### src/rtl/time_display_if.sv
// time_display_if: time word in, multiplexed seven-segment drive out
interface time_display_if;
   logic [23:0] t_in;
   logic [5:0]  an;
   logic [6:0]  seg;
   logic        dp;
   logic        frame_done;
   modport master (output t_in, input an, seg, dp, frame_done);
   modport slave (input t_in, output an, seg, dp, frame_done);
endinterface

### src/rtl/time_display.sv
// time_display: six-digit multiplexed common-anode driver with per-frame time snapshot
module time_display #(
   parameter int SCAN_DIV = 50000,
   parameter bit BLANK_LZ = 1'b1
) (
   input logic clk,
   input logic clr,
   time_display_if.slave bus
);
   localparam int PW = $clog2(SCAN_DIV);
   localparam logic [PW-1:0] P_MAX = PW'(SCAN_DIV - 1);
   logic [PW-1:0] p_q, p_d;
   logic [2:0]    d_q, d_d;
   logic [23:0]   sh_q, sh_d, shr;
   logic          lp_q, lp_d;
   logic [5:0]    an_q, an_d;
   logic [6:0]    seg_q, seg_d;
   logic          dp_q, dp_d, fd_q, fd_d, tick, wrap;
   logic [3:0]    v;
   function automatic logic [6:0] enc(input logic [3:0] x);
      case (x)
         4'd0: enc = 7'b1000000;
         4'd1: enc = 7'b1111001;
         4'd2: enc = 7'b0100100;
         4'd3: enc = 7'b0110000;
         4'd4: enc = 7'b0011001;
         4'd5: enc = 7'b0010010;
         4'd6: enc = 7'b0000010;
         4'd7: enc = 7'b1111000;
         4'd8: enc = 7'b0000000;
         4'd9: enc = 7'b0010000;
         default: enc = 7'b0111111;
      endcase
   endfunction
   always_comb begin
      tick = p_q == P_MAX;
      wrap = tick && d_q == 3'd5;
      p_d = tick ? '0 : p_q + 1'b1;
      d_d = tick ? (wrap ? 3'd0 : d_q + 3'd1) : d_q;
      sh_d = (lp_q || wrap) ? bus.t_in : sh_q;
      lp_d = 1'b0;
      shr = sh_q >> {d_q, 2'b00};
      v = shr[3:0];
      an_d = p_q == '0 ? 6'h3f : ~(6'b1 << d_q);
      seg_d = (BLANK_LZ && d_q == 3'd5 && v == 4'd0) ? 7'h7f : enc(v);
      dp_d = !((d_q == 3'd2 || d_q == 3'd4) && !sh_q[0]);
      fd_d = wrap;
   end
   always_ff @(posedge clk or negedge clr) begin
      if (!clr) begin
         p_q <= '0;
         d_q <= 3'd0;
         sh_q <= '0;
         lp_q <= 1'b1;
         an_q <= 6'h3f;
         seg_q <= 7'h7f;
         dp_q <= 1'b1;
         fd_q <= 1'b0;
      end else begin
         p_q <= p_d;
         d_q <= d_d;
         sh_q <= sh_d;
         lp_q <= lp_d;
         an_q <= an_d;
         seg_q <= seg_d;
         dp_q <= dp_d;
         fd_q <= fd_d;
      end
   end
   assign bus.an = an_q;
   assign bus.seg = seg_q;
   assign bus.dp = dp_q;
   assign bus.frame_done = fd_q;
endmodule

### src/flat_wrapper.sv
// flat-port wrapper written by rule: the top's interface ports become plain ports
module time_display_flat 
#(
   parameter int SCAN_DIV = 50000,
   parameter bit BLANK_LZ = 1'b1
)
  (clk, clr, bus_t_in, bus_an, bus_seg, bus_dp, bus_frame_done);
  time_display_if bus_i ();
  input logic clk;
  input logic clr;
  input wire logic [$bits(bus_i.t_in)-1:0] bus_t_in;
  output wire logic [$bits(bus_i.an)-1:0] bus_an;
  output wire logic [$bits(bus_i.seg)-1:0] bus_seg;
  output wire logic [$bits(bus_i.dp)-1:0] bus_dp;
  output wire logic [$bits(bus_i.frame_done)-1:0] bus_frame_done;
  assign bus_i.t_in = bus_t_in;
  assign bus_an = bus_i.an;
  assign bus_seg = bus_i.seg;
  assign bus_dp = bus_i.dp;
  assign bus_frame_done = bus_i.frame_done;
  time_display #(.SCAN_DIV(SCAN_DIV), .BLANK_LZ(BLANK_LZ)) u_core (.clk(clk), .clr(clr), .bus(bus_i));
endmodule
### config.mk
export PLATFORM = asap7
export DESIGN_NAME = time_display_flat
export DESIGN_NICKNAME = d
export VERILOG_FILES = /design/src/rtl/time_display_if.sv /design/src/rtl/time_display.sv /design/src/flat_wrapper.sv
export SDC_FILE = /design/constraint.sdc
export NUM_CORES = 1
export LEC_CHECK = 0
export BUFFER_PORTS_ARGS = -buffer_cell BUFx4_ASAP7_75t_R
export CAP_MARGIN = 20
export CORE_MARGIN = 1.2
export CORE_UTILIZATION = 52
export CORNER = BC
export DETAILED_ROUTE_END_ITERATION = 16
export PLACE_DENSITY = 0.82
export SETUP_SLACK_MARGIN = 5.0
export SKIP_CTS_REPAIR_TIMING = 1
export SLEW_MARGIN = 20
export SYNTH_ARGS = -nofsm -noshare
export SYNTH_HDL_FRONTEND = slang
export SYNTH_SLANG_ARGS = --single-unit
### constraint.sdc
# times in ps, capacitances in fF
create_clock -name clk -period 215 [get_ports clk]
set_input_delay 43 -clock clk [delete_from_list [all_inputs] [get_ports clk]]
set_output_delay 43 -clock clk [all_outputs]
set_load 10 [all_outputs]
==> metrics.md, run 1 <==
| Metric | Value |
|---|---|
| Outcome | finished, violations left |
| Failing checks | negative setup slack |
| RSZ-0062 raised after global routing | true |
| Setup slack at placement | -0.633 ps |
| Crit share post-route | 1.02 |
| Total track usage | 0.0675 |
| Largest net degree at the start of global routing | 60 |
| M4 WL | 65 um |
| Hold Violations, Final | 0 |
| FMAX | 4550 MHz |
| Arrival time worst endpoint | 251 ps |
| VDD IR max | 0.00396 V |
| Top Layer Used | M5 |
| Final wirelength | 677 um |
| I/O pin count | 41 |
| Mean post-synth cell area | 0.157 um^2 |
| Buffers on Ports | 40 |
| Seq pwr share | 0.434 |
| Rel. slew slack | 0.586 |
| Die Wd | 11.4 um |
| Internal power | 0.000547 W |
| Layout Cells excl Fill | 470 |
| Initial Util | 0.544 |
| Mapped cell area | 41.7 um^2 |
| CP required | 246 ps |
| Register area | 22.4 um^2 |
| HP Class | input port to async pin |
| Worst-margin pin slew | 132 ps |
| Clk Latency, worst-skew pair | 44 ps |
| Top delay family on crit path | simple AND/OR/NAND/NOR gates |
| Crit-path slowest cell | DFFASRHQNx1 |
| P_leak | 31.1 nW |
| Die footprint | 129 um^2 |
| Seq/Total Area, Yosys | 0.537 |
| Hpwl dp | 499 um |
| Share of cells above drive strength 1 | 0.374 |
| CP Class | flip-flop to flip-flop |
| Routed wl M3 | 328 um |
| Count of cell types in the netlist | 35 |
| Vias in the first global route | 2575 |
| First-pass GRT wire length | 1110 um |
| Vias | 2797 |
| Root Buffer | BUFx2 |
| Largest stage delay on the critical path | 46 ps |
| CP Buf/Inv Count | 0 |
| Crit. End Element | flip-flop |
| Fill count | 398 |
| Clock network power share | 0.361 |
| CTS tree | done |
| Die height | 11.4 um |
| # diodes | 0 |
| Placer Congestion | 0.535 |
| Period minus WS final | 220 ps |
| CORE AREA | 76.5 um^2 |
| M2 wire length | 257 um |
| Synth Register Bits | 59 |
| Placed insts | 446 |
| Maxcap violations | 0 |
| Finish-stage setup viols | 2 |
| Crit-path max FO | 4 |
| Sw Pwr | 0.000244 W |
| Sequence of cells on the critical path | OR4x2 > OR2x6 > OR3x2 > OR5x1 > XOR2x2 > AND2x4 |
| H-Tree Depth | 3 |
| Final WS setup | -4.96 ps |
| Setup TNS | -8.23 ps |
| Logic pwr share | 0.206 |
| Synth Instances | 266 |
| Global route total overflow | 0 |
| Layout area overhead | 31.7% |
| Cell Rows | 32 |
| Crit start category | flip-flop |
| TritonCTS buffer count | 9 |
| Mean routed wirelength per cell | 1.44 um |
| YS warnings | 1 |
| Reg clk slew, reported paths | 21 ps |
| Via/cell ratio | 5.95 |
| DRC | 0 |
| Detailed Routing Iterations Pass 1 | 4 |
| # clock sinks | 59 |
| Switching portion of total power | 0.309 |
| Worst Skew | 3.80 ps |
| Power Dens Cells | 14400 nW/um^2 |
| Max Buffers Root-to-Sink | 2 |
| Multi-input logic area | 17.4 um^2 |
| Slew Limit Fails | 0 |
| Nets | 429 |
| Drt initial violations | 77 |
| Post-DRT Antenna Nets | 0 |
[power by group through the flow]
stage	combinational, W	clock [W]	sequential [W]
floorplan	0.000112	0	0.000349
global placement	0.000156	0	0.000351
detailed placement	0.000158	0	0.000351
CTS	0.000158	0.000286	0.000342
global route	0.000170	0.000300	0.000344
finish	0.000163	0.000285	0.000343
[layout by cell type (no fill, tap or decap), types with 2 or more instances in the layout]
cell | synthesis | layout
DFFASRHQNx1 | 59 | 59
TIEHIx1 | 1 | 59
BUFx4 | 0 | 40
BUFx3 | 3 | 34
AO21x1 | 30 | 30
INVx1 | 26 | 25
NOR2x1 | 28 | 24
OAI21x1 | 16 | 16
OR2x2 | 12 | 12
NAND2x1 | 12 | 11
BUFx2 | 8 | 10
XOR2x2 | 9 | 9
AND2x2 | 9 | 9
OR3x1 | 9 | 9
AND3x1 | 6 | 6
OR4x1 | 5 | 5
OA211x2 | 5 | 5
BUFx6f | 0 | 5
NOR2x2 | 0 | 4
OR3x4 | 3 | 3
AND4x1 | 3 | 3
AO221x2 | 1 | 3
OR5x1 | 2 | 2
OA21x2 | 2 | 2
XNOR2x2 | 2 | 2
BUFx12 | 0 | 2
[per-stage QoR]
step	power, W	cell area, um^2	hold slack [ps]	utilization
floorplan	0.000461	44.3	17.2	-
detailed placement	0.000509	52.1	46.8	0.681
CTS	0.000787	53.5	14.1	0.700
global placement	0.000507	52.1	46.1	0.681
global route	0.000814	54.9	12.0	0.717
finish	0.000791	54.9	12.8	0.717
[sequential cells by signal, summed over array words and instances (netlist names)]
| register | cells |
|---|---|
| u_core.bus.frame_done | 1 |
| u_core.lp_q | 1 |
| u_core.bus.dp | 1 |
| u_core.d_q | 3 |
| u_core.p_q | 16 |
| u_core.bus.seg | 7 |
| u_core.sh_q | 24 |
| u_core.bus.an | 6 |
[worst paths after layout]
path                       cells after the start          start  slack, ps               to
max                                            6  u_core.p_q[3]         -5   u_core.p_q[14]
min                                            1            clr         13   u_core.p_q[11]
max reg2reg                                    6  u_core.p_q[3]         -5   u_core.p_q[14]
min reg2reg                                    1  u_core.p_q[0]         48    u_core.p_q[0]
max in group asynchronous                      1            clr        143      u_core.lp_q
min in group clk                               2   bus_t_in[14]         14  u_core.sh_q[14]
[logic make-up after synthesis]
logic type	share of synthesized area
AO/OA/AOI/OAI	0.153
buffers and inverters	0.0504
XOR/XNOR	0.0424
flip-flops	0.537
other	0.00210
AND/OR/NAND/NOR	0.215
[worst reg2reg max path: cells and delay by family, from the launching register on]
family / cells / stage delay (ps)
AND/OR/NAND/NOR: 5 / 133
flip-flops: 1 / 46
XOR/XNOR: 1 / 28
[Yosys cell counts]
cell type,number,area share
XOR2x2,9,0.035
AND3x2,1,0.0025
OR4x1,5,0.012
AOI22x1,1,0.0035
OAI21x1,16,0.045
NAND2x1,12,0.025
OR2x6,1,0.0042
AND2x2,9,0.019
TIEHIx1,1,0.0011
AND5x1,1,0.0028
OR4x2,1,0.0028
AND3x1,6,0.013
BUFx2,8,0.014
AO21x1,30,0.063
AND4x2,1,0.0028
OR3x4,3,0.0095
TIELOx1,1,0.0011
AND4x1,3,0.0074
DFFASRHQNx1,59,0.54
BUFx4f,1,0.0028
AOI221x1,1,0.0049
AO221x1,3,0.011
OA21x2,2,0.0049
OR2x2,12,0.025
AND2x4,1,0.0035
OR3x2,1,0.0025
XNOR2x2,2,0.0077
AO33x2,1,0.0035
OA211x2,5,0.014
INVx1,26,0.027
AO221x2,1,0.0039
OR5x1,2,0.0056
BUFx3,3,0.0063
NOR2x1,28,0.059
OR3x1,9,0.019
[cell type report]
class | instances | share of cell area
inverters | 26 | 0.0210
well taps | 64 | 0.0340
clock inverters | 1 | 0.00133
repair buffers | 80 | 0.146
clock buffers | 13 | 0.0250
tie cells | 60 | 0.0478
flip-flops and latches | 59 | 0.408
multi-input cells | 167 | 0.318
[metal layers]
metal,GRT usage,vias up
M7,0,-
M6,0,0
M3,0.127,142
M5,0.0301,0
M2,0.152,1529
M4,0.0243,25
M1,-,1101
Note: power is estimated with default switching activity, not from simulation.
==> run 2, diff against run 1 <==
- BUFFER_PORTS_ARGS: -buffer_cell BUFx4_ASAP7_75t_R -> not set
- CORE_UTILIZATION: 52 -> 57
- DONT_BUFFER_PORTS: not set -> 1
- PLACE_DENSITY: 0.82 -> 0.83
==> run 2 against run 1 <==
The run still ends with negative setup slack unresolved. Sequential power hardly changed. Clock skew is 0.23 ps lower. Sequential share of layout area is 0.24 points higher. Global-route usage is 0.51 points higher. Wire length is 8.3% higher. Core utilization is 5.2 points higher. Maximum frequency is 0.25% higher. Critical endpoint unchanged. Highest routed layer is now M6.
==> metrics.md, run 2 (synthesized netlist as in run 1, its figures left out) <==
| Metric | Value |
|---|---|
| Die Wd | 10.9 um (-3.5%) |
| Initial Util | 0.587 (+0.0426) |
| First-pass GRT wire length | 1140 um (+2.8%) |
| H-Tree Depth | 3 (unchanged) |
| Clk Latency, worst-skew pair | 45 ps (about the same) |
| Sequence of cells on the critical path | OR4x2 > OR2x6 > OR3x2 > OR5x1 > XOR2x2 > AND2x4 |
| Nets | 424 (-1.2%) |
| Total track usage | 0.0726 (+0.00508) |
| P_leak | 30.1 nW (-3.0%) |
| Layout Cells excl Fill | 465 (-1.1%) |
| HP Class | input port to flip-flop |
| Worst Skew | 3.56 ps (-0.232 ps) |
| # clock sinks | 59 (unchanged) |
| Post-DRT Antenna Nets | 0 (unchanged) |
| Buffers on Ports | 0 (-100%) |
| Arrival time worst endpoint | 250 ps (about the same) |
| Power Dens Cells | 16000 nW/um^2 (+11%) |
| CTS tree | done |
| Rel. slew slack | 0.285 (-0.301) |
| Reg2reg setup slack | -4 ps (about the same) |
| Setup TNS | -8.12 ps (+0.108 ps) |
| Most frequent cells in the layout | 59 x DFFASRHQNx1, 59 x TIEHIx1, 41 x BUFx3, 35 x BUFx2, 30 x AO21x1 |
| CORE AREA | 71.0 um^2 (-7.3%) |
| Biggest register | u_core.sh_q |
| Via/cell ratio | 6.12 (+2.8%) |
| Hpwl dp | 506 um (+1.4%) |
| TritonCTS buffer count | 9 (unchanged) |
| Detailed Routing Iterations Pass 1 | 5 (+1) |
| Placer Congestion | 0.544 (+1.7%) |
| Drt initial violations | 43 (-44%) |
| CP Class | flip-flop to flip-flop |
| Max FFs per register | 24 (unchanged) |
| VDD IR max | 0.00373 V (-5.7%) |
| Maxcap violations | 0 (unchanged) |
| Max Buffers Root-to-Sink | 2 (unchanged) |
| Final core utilization | 0.769 (+0.0516) |
| FMAX | 4560 MHz (+0.25%) |
| DRC | 0 (unchanged) |
| Worst-margin pin slew | 229 ps (+96.4 ps) |
| Root Buffer | BUFx2 |
| Global route total overflow | 0 (unchanged) |
| Vias | 2846 (+1.8%) |
| Final WS setup | -4.42 ps (+0.540 ps) |
| Vias in the first global route | 2435 (-5.4%) |
| RSZ-0062 raised after global routing | true |
| Die footprint | 120 um^2 (-7.0%) |
| Mean routed wirelength per cell | 1.58 um (+9.4%) |
| Crit-path max FO | 4 (unchanged) |
| Largest net degree at the start of global routing | 60 (unchanged) |
| Failing checks | negative setup slack |
| Crit. End Element | flip-flop |
| Crit share post-route | 1.02 (-0.00251) |
| Outcome | finished, violations left |
| Reg clk slew, reported paths | 23 ps (+3 ps) |
| # diodes | 0 (unchanged) |
| Share of cells above drive strength 1 | 0.385 (+0.0102) |
| CP required | 246 ps (about the same) |
| Layout area overhead | 30.9% |
| Finish-stage setup viols | 2 (unchanged) |
| Placed insts | 405 (-9.2%) |
| Slew Limit Fails | 0 (unchanged) |
| Period minus WS final | 219 ps (-0.540 ps) |
| Hold Violations, Final | 0 (unchanged) |
| Crit-path slowest cell | DFFASRHQNx1 |
| Die height | 10.9 um (-3.5%) |
| Final wirelength | 733 um (+8.3%) |
| Largest stage delay on the critical path | 46 ps (about the same) |
| Crit start category | flip-flop |
| I/O pin count | 41 (unchanged) |
| Cell Rows | 31 (-3.1%) |
[run 2: cell count changes in the layout (fill, tap and decap cells not counted), sizes merged]
cell,delta
BUF,-3
[run 2: final cells by class]
class / instances / area (um^2)
sequential: 59 / 22.4
multi-input combinational: 167 / 17.8
fill: 299 / 16.4
timing repair buffer: 75 / 6.79
tie: 60 / 2.62
clock buffer: 15 / 1.94
tap: 62 / 1.81
inverter: 26 / 1.15
clock inverter: 1 / 0.0875
[run 2: final timing paths]
path,from,endpoint,depth (start not counted)
setup / recovery,u_core.p_q[3],u_core.p_q[14],6
hold / removal,bus_t_in[12],u_core.sh_q[12],2
setup reg to reg,u_core.p_q[3],u_core.p_q[14],6
hold reg to reg,u_core.d_q[2],u_core.d_q[2],1
max in group asynchronous,clr,u_core.lp_q,1
min in group asynchronous,clr,u_core.p_q[15],1
[run 2: critical path, delay by kind of cell (launching register included)]
family	cells	cell delay, ps
xor+xnor	1	28
flops	1	46
simple gates	5	132
[run 2: report_power, final]
group          switching [W]  leakage (nW)  internal, W
sequential         0.0000185          6.70     0.000326
combinational      0.0000896          21.8    0.0000607
clock               0.000151          1.67     0.000224
total               0.000259          30.1     0.000611
[run 2: through the flow]
stage	power (W)	setup slack [ps]	cell area, um^2	hold WS, ps
floorplan	0.000461	-18.1	44.3	17.2
detailed placement	0.000471	-0.531	48.1	27.5
finish	0.000870	-4.42	54.5	7.53
global placement	0.000469	2.87	48.1	30.0
global route	0.000895	-7.19	54.5	3.94
CTS	0.000839	-4.77	50.1	-22.1
[run 2: metal layers]
| metal | vias to the layer above | routed length, um | global-route usage |
|---|---|---|---|
| M7 | - | 0 | 0 |
| M6 | 0 | 1 | 0 |
| M5 | 2 | 32 | 0.0387 |
| M4 | 23 | 87 | 0.0274 |
| M3 | 198 | 356 | 0.128 |
| M2 | 1530 | 254 | 0.167 |
| M1 | 1093 | - | - |
==> run 3, diff against run 2 <==
- GPL_TIMING_DRIVEN: not set -> 0
==> run 3 against run 2 <==
The run still ends with negative setup slack unresolved. Core utilization barely moved. Clock power fell by 11%. Maximum frequency fell by 8.5%. Via count rose by 1.6%. Hold slack got worse by 0.99 ps. Critical endpoint unchanged. Largest cell class unchanged.
==> metrics.md, run 3 (synthesized netlist as in run 1, its figures left out) <==
| Metric | Value |
|---|---|
| Outcome | finished, violations left |
| Failing checks | negative setup slack |
| Buffers on Ports | 0 (unchanged) |
| Detailed Routing Iterations Pass 1 | 4 (-1) |
| Cell area after layout | 54.5 um^2 (about the same) |
| Setup slack at placement | -28.5 ps (-28.0 ps) |
| Multi-input logic area | 17.5 um^2 (-1.4%) |
| Vias in the first global route | 2392 (-1.8%) |
| Cell Rows | 31 (unchanged) |
| Placed instance area | 46.1 um^2 (-4.1%) |
| Share of cells above drive strength 1 | 0.376 (-0.00899) |
| Placer Congestion | 0.528 (-2.9%) |
| I/O pin count | 41 (unchanged) |
| Nets | 423 (-0.24%) |
| Max Buffers Root-to-Sink | 2 (unchanged) |
| Routed wl M3 | 392 um (+10%) |
| M4 WL | 75 um (-14%) |
| Fill count | 304 (+1.7%) |
| Worst-margin pin slew | 213 ps (-16.1 ps) |
| Crit-path max FO | 5 (+1) |
| Power Dens Cells | 15300 nW/um^2 (-4.0%) |
| # clock sinks | 59 (unchanged) |
| Critical R2R Launch | u_core.p_q[0] |
| Max FFs per register | 24 (unchanged) |
| Arrival time worst endpoint | 274 ps (+24 ps) |
| TritonCTS buffer count | 9 (unchanged) |
| CP Class | flip-flop to flip-flop |
| R2R depth | 6 (unchanged) |
| Seq pwr share | 0.411 (+0.015) |
| VDD IR max | 0.00375 V (+0.45%) |
| CP required | 250 ps (+4 ps) |
| Rel. slew slack | 0.336 (+0.0503) |
| Most frequent cells in the layout | 59 x DFFASRHQNx1, 59 x TIEHIx1, 35 x BUFx2, 33 x BUFx3, 30 x AO21x1 |
| FMAX | 4170 MHz (-8.5%) |
| M2 wire length | 275 um (+8.3%) |
| Worst Skew | 4.06 ps (+0.494 ps) |
| Drt initial violations | 78 (+81%) |
| DRC | 0 (unchanged) |
| Post-DRT Antenna Nets | 0 (unchanged) |
| Vias | 2891 (+1.6%) |
| Sw Pwr | 0.000262 W (+0.94%) |
| Mean routed wirelength per cell | 1.66 um (+5.0%) |
| Crit start category | flip-flop |
| Hpwl dp | 484 um (-4.2%) |
| Internal power | 0.000574 W (-6.2%) |
| CTS tree | done |
| Total track usage | 0.0705 (-0.00202) |
| Clk Latency, worst-skew pair | 46 ps (about the same) |
| # diodes | 0 (unchanged) |
| Maxcap violations | 0 (unchanged) |
| Crit. End Element | flip-flop |
| Reg2reg setup slack | -25 ps (-20 ps) |
| Initial Util | 0.587 (unchanged) |
| Setup crit start | u_core.p_q[0] |
| Final core utilization | 0.768 (about the same) |
| Final WS setup | -24.7 ps (-20.3 ps) |
| Clock network power share | 0.399 (-0.032) |
| Hold Violations, Final | 0 (unchanged) |
| H-Tree Depth | 3 (unchanged) |
| Final wirelength | 768 um (+4.8%) |
| Finish-stage setup viols | 17 (+15) |
| Layout area overhead | 30.9% (about the same) |
| Die footprint | 120 um^2 (unchanged) |
| RSZ-0062 raised after global routing | true |
| HP Class | input port to flip-flop |
| Via/cell ratio | 6.23 (+1.8%) |
| Register area | 22.4 um^2 (unchanged) |
| Biggest register | u_core.sh_q |
| P_leak | 29.9 nW (-0.84%) |
| Switching portion of total power | 0.313 (+0.0155) |
| Critical Path End | u_core.p_q[14] |
| Die Wd | 10.9 um (unchanged) |
| Logic pwr share | 0.190 (+0.017) |
| Crit share post-route | 1.11 (+0.0943) |
| CORE AREA | 71.0 um^2 (unchanged) |
| RR Endpoint | u_core.p_q[14] |
| Largest net degree at the start of global routing | 60 (unchanged) |
| Global route total overflow | 0 (unchanged) |
| Root Buffer | BUFx2 |
| Die height | 10.9 um (unchanged) |
| Reg clk slew, reported paths | 24 ps (about the same) |
| First-pass GRT wire length | 1110 um (-2.3%) |
| Slew Limit Fails | 0 (unchanged) |
| Period minus WS final | 240 ps (+20.3 ps) |
==> run 3: worst min-delay path by stage <==
stage | start | end | slack (ps) | cells after the start
after CTS | clr | u_core.p_q[0] | -23 | 0
final | bus_t_in[10] | u_core.sh_q[10] | 7 | 2
after global placement | clr | u_core.p_q[3] | 30 | 0
after floorplan | clr | u_core.bus.an[0] | 17 | 0
after global routing | bus_t_in[11] | u_core.sh_q[11] | 4 | 2
after detailed placement | clr | u_core.p_q[0] | 30 | 0
==> run 3: area by class of cell <==
class,instances,area share
sequential,59,0.410
multi-input combinational,167,0.321
timing repair buffer,62,0.101
tie,60,0.0481
tap,62,0.0332
buffer,12,0.0316
clock buffer,14,0.0294
inverter,26,0.0222
clock inverter,2,0.00294
==> run 3: critical path, stage by stage (launching register included) <==
cell	delay, ps
DFFASRHQNx1	55
OR4x2	40
OR2x6	21
OR3x2	29
OR5x1	41
XOR2x2	29
AND2x4	13
==> run 3: power by group through the flow <==
stage	sequential, W	combinational [W]	clock (W)
floorplan	0.000349	0.000112	0
global placement	0.000350	0.000117	0
detailed placement	0.000351	0.000119	0
CTS	0.000341	0.000119	0.000333
global route	0.000344	0.000167	0.000347
finish	0.000343	0.000159	0.000333
==> run 3: per-layer routing <==
layer,part of all wire,vias up,track usage
M1,-,1091,-
M2,0.36,1588,0.159
M3,0.51,189,0.129
M4,0.098,23,0.0341
M5,0.031,0,0.0277
M6,0,0,0
M7,0,-,0
==> run 3: per-stage QoR <==
| stage | hold slack (ps) | total power (W) | setup TNS [ps] | instances |
|---|---|---|---|---|
| 2_1_floorplan | 17.2 | 0.000461 | -51.8 | 324 |
| 3_3_place_gp | 30.2 | 0.000467 | -236 | 386 |
| 3_5_place_dp | 29.7 | 0.000469 | -311 | 386 |
| 4_1_cts | -22.8 | 0.000793 | -427 | 402 |
| 5_1_grt | 4.19 | 0.000858 | -229 | 464 |
| 6_report | 6.54 | 0.000835 | -119 | 464 |
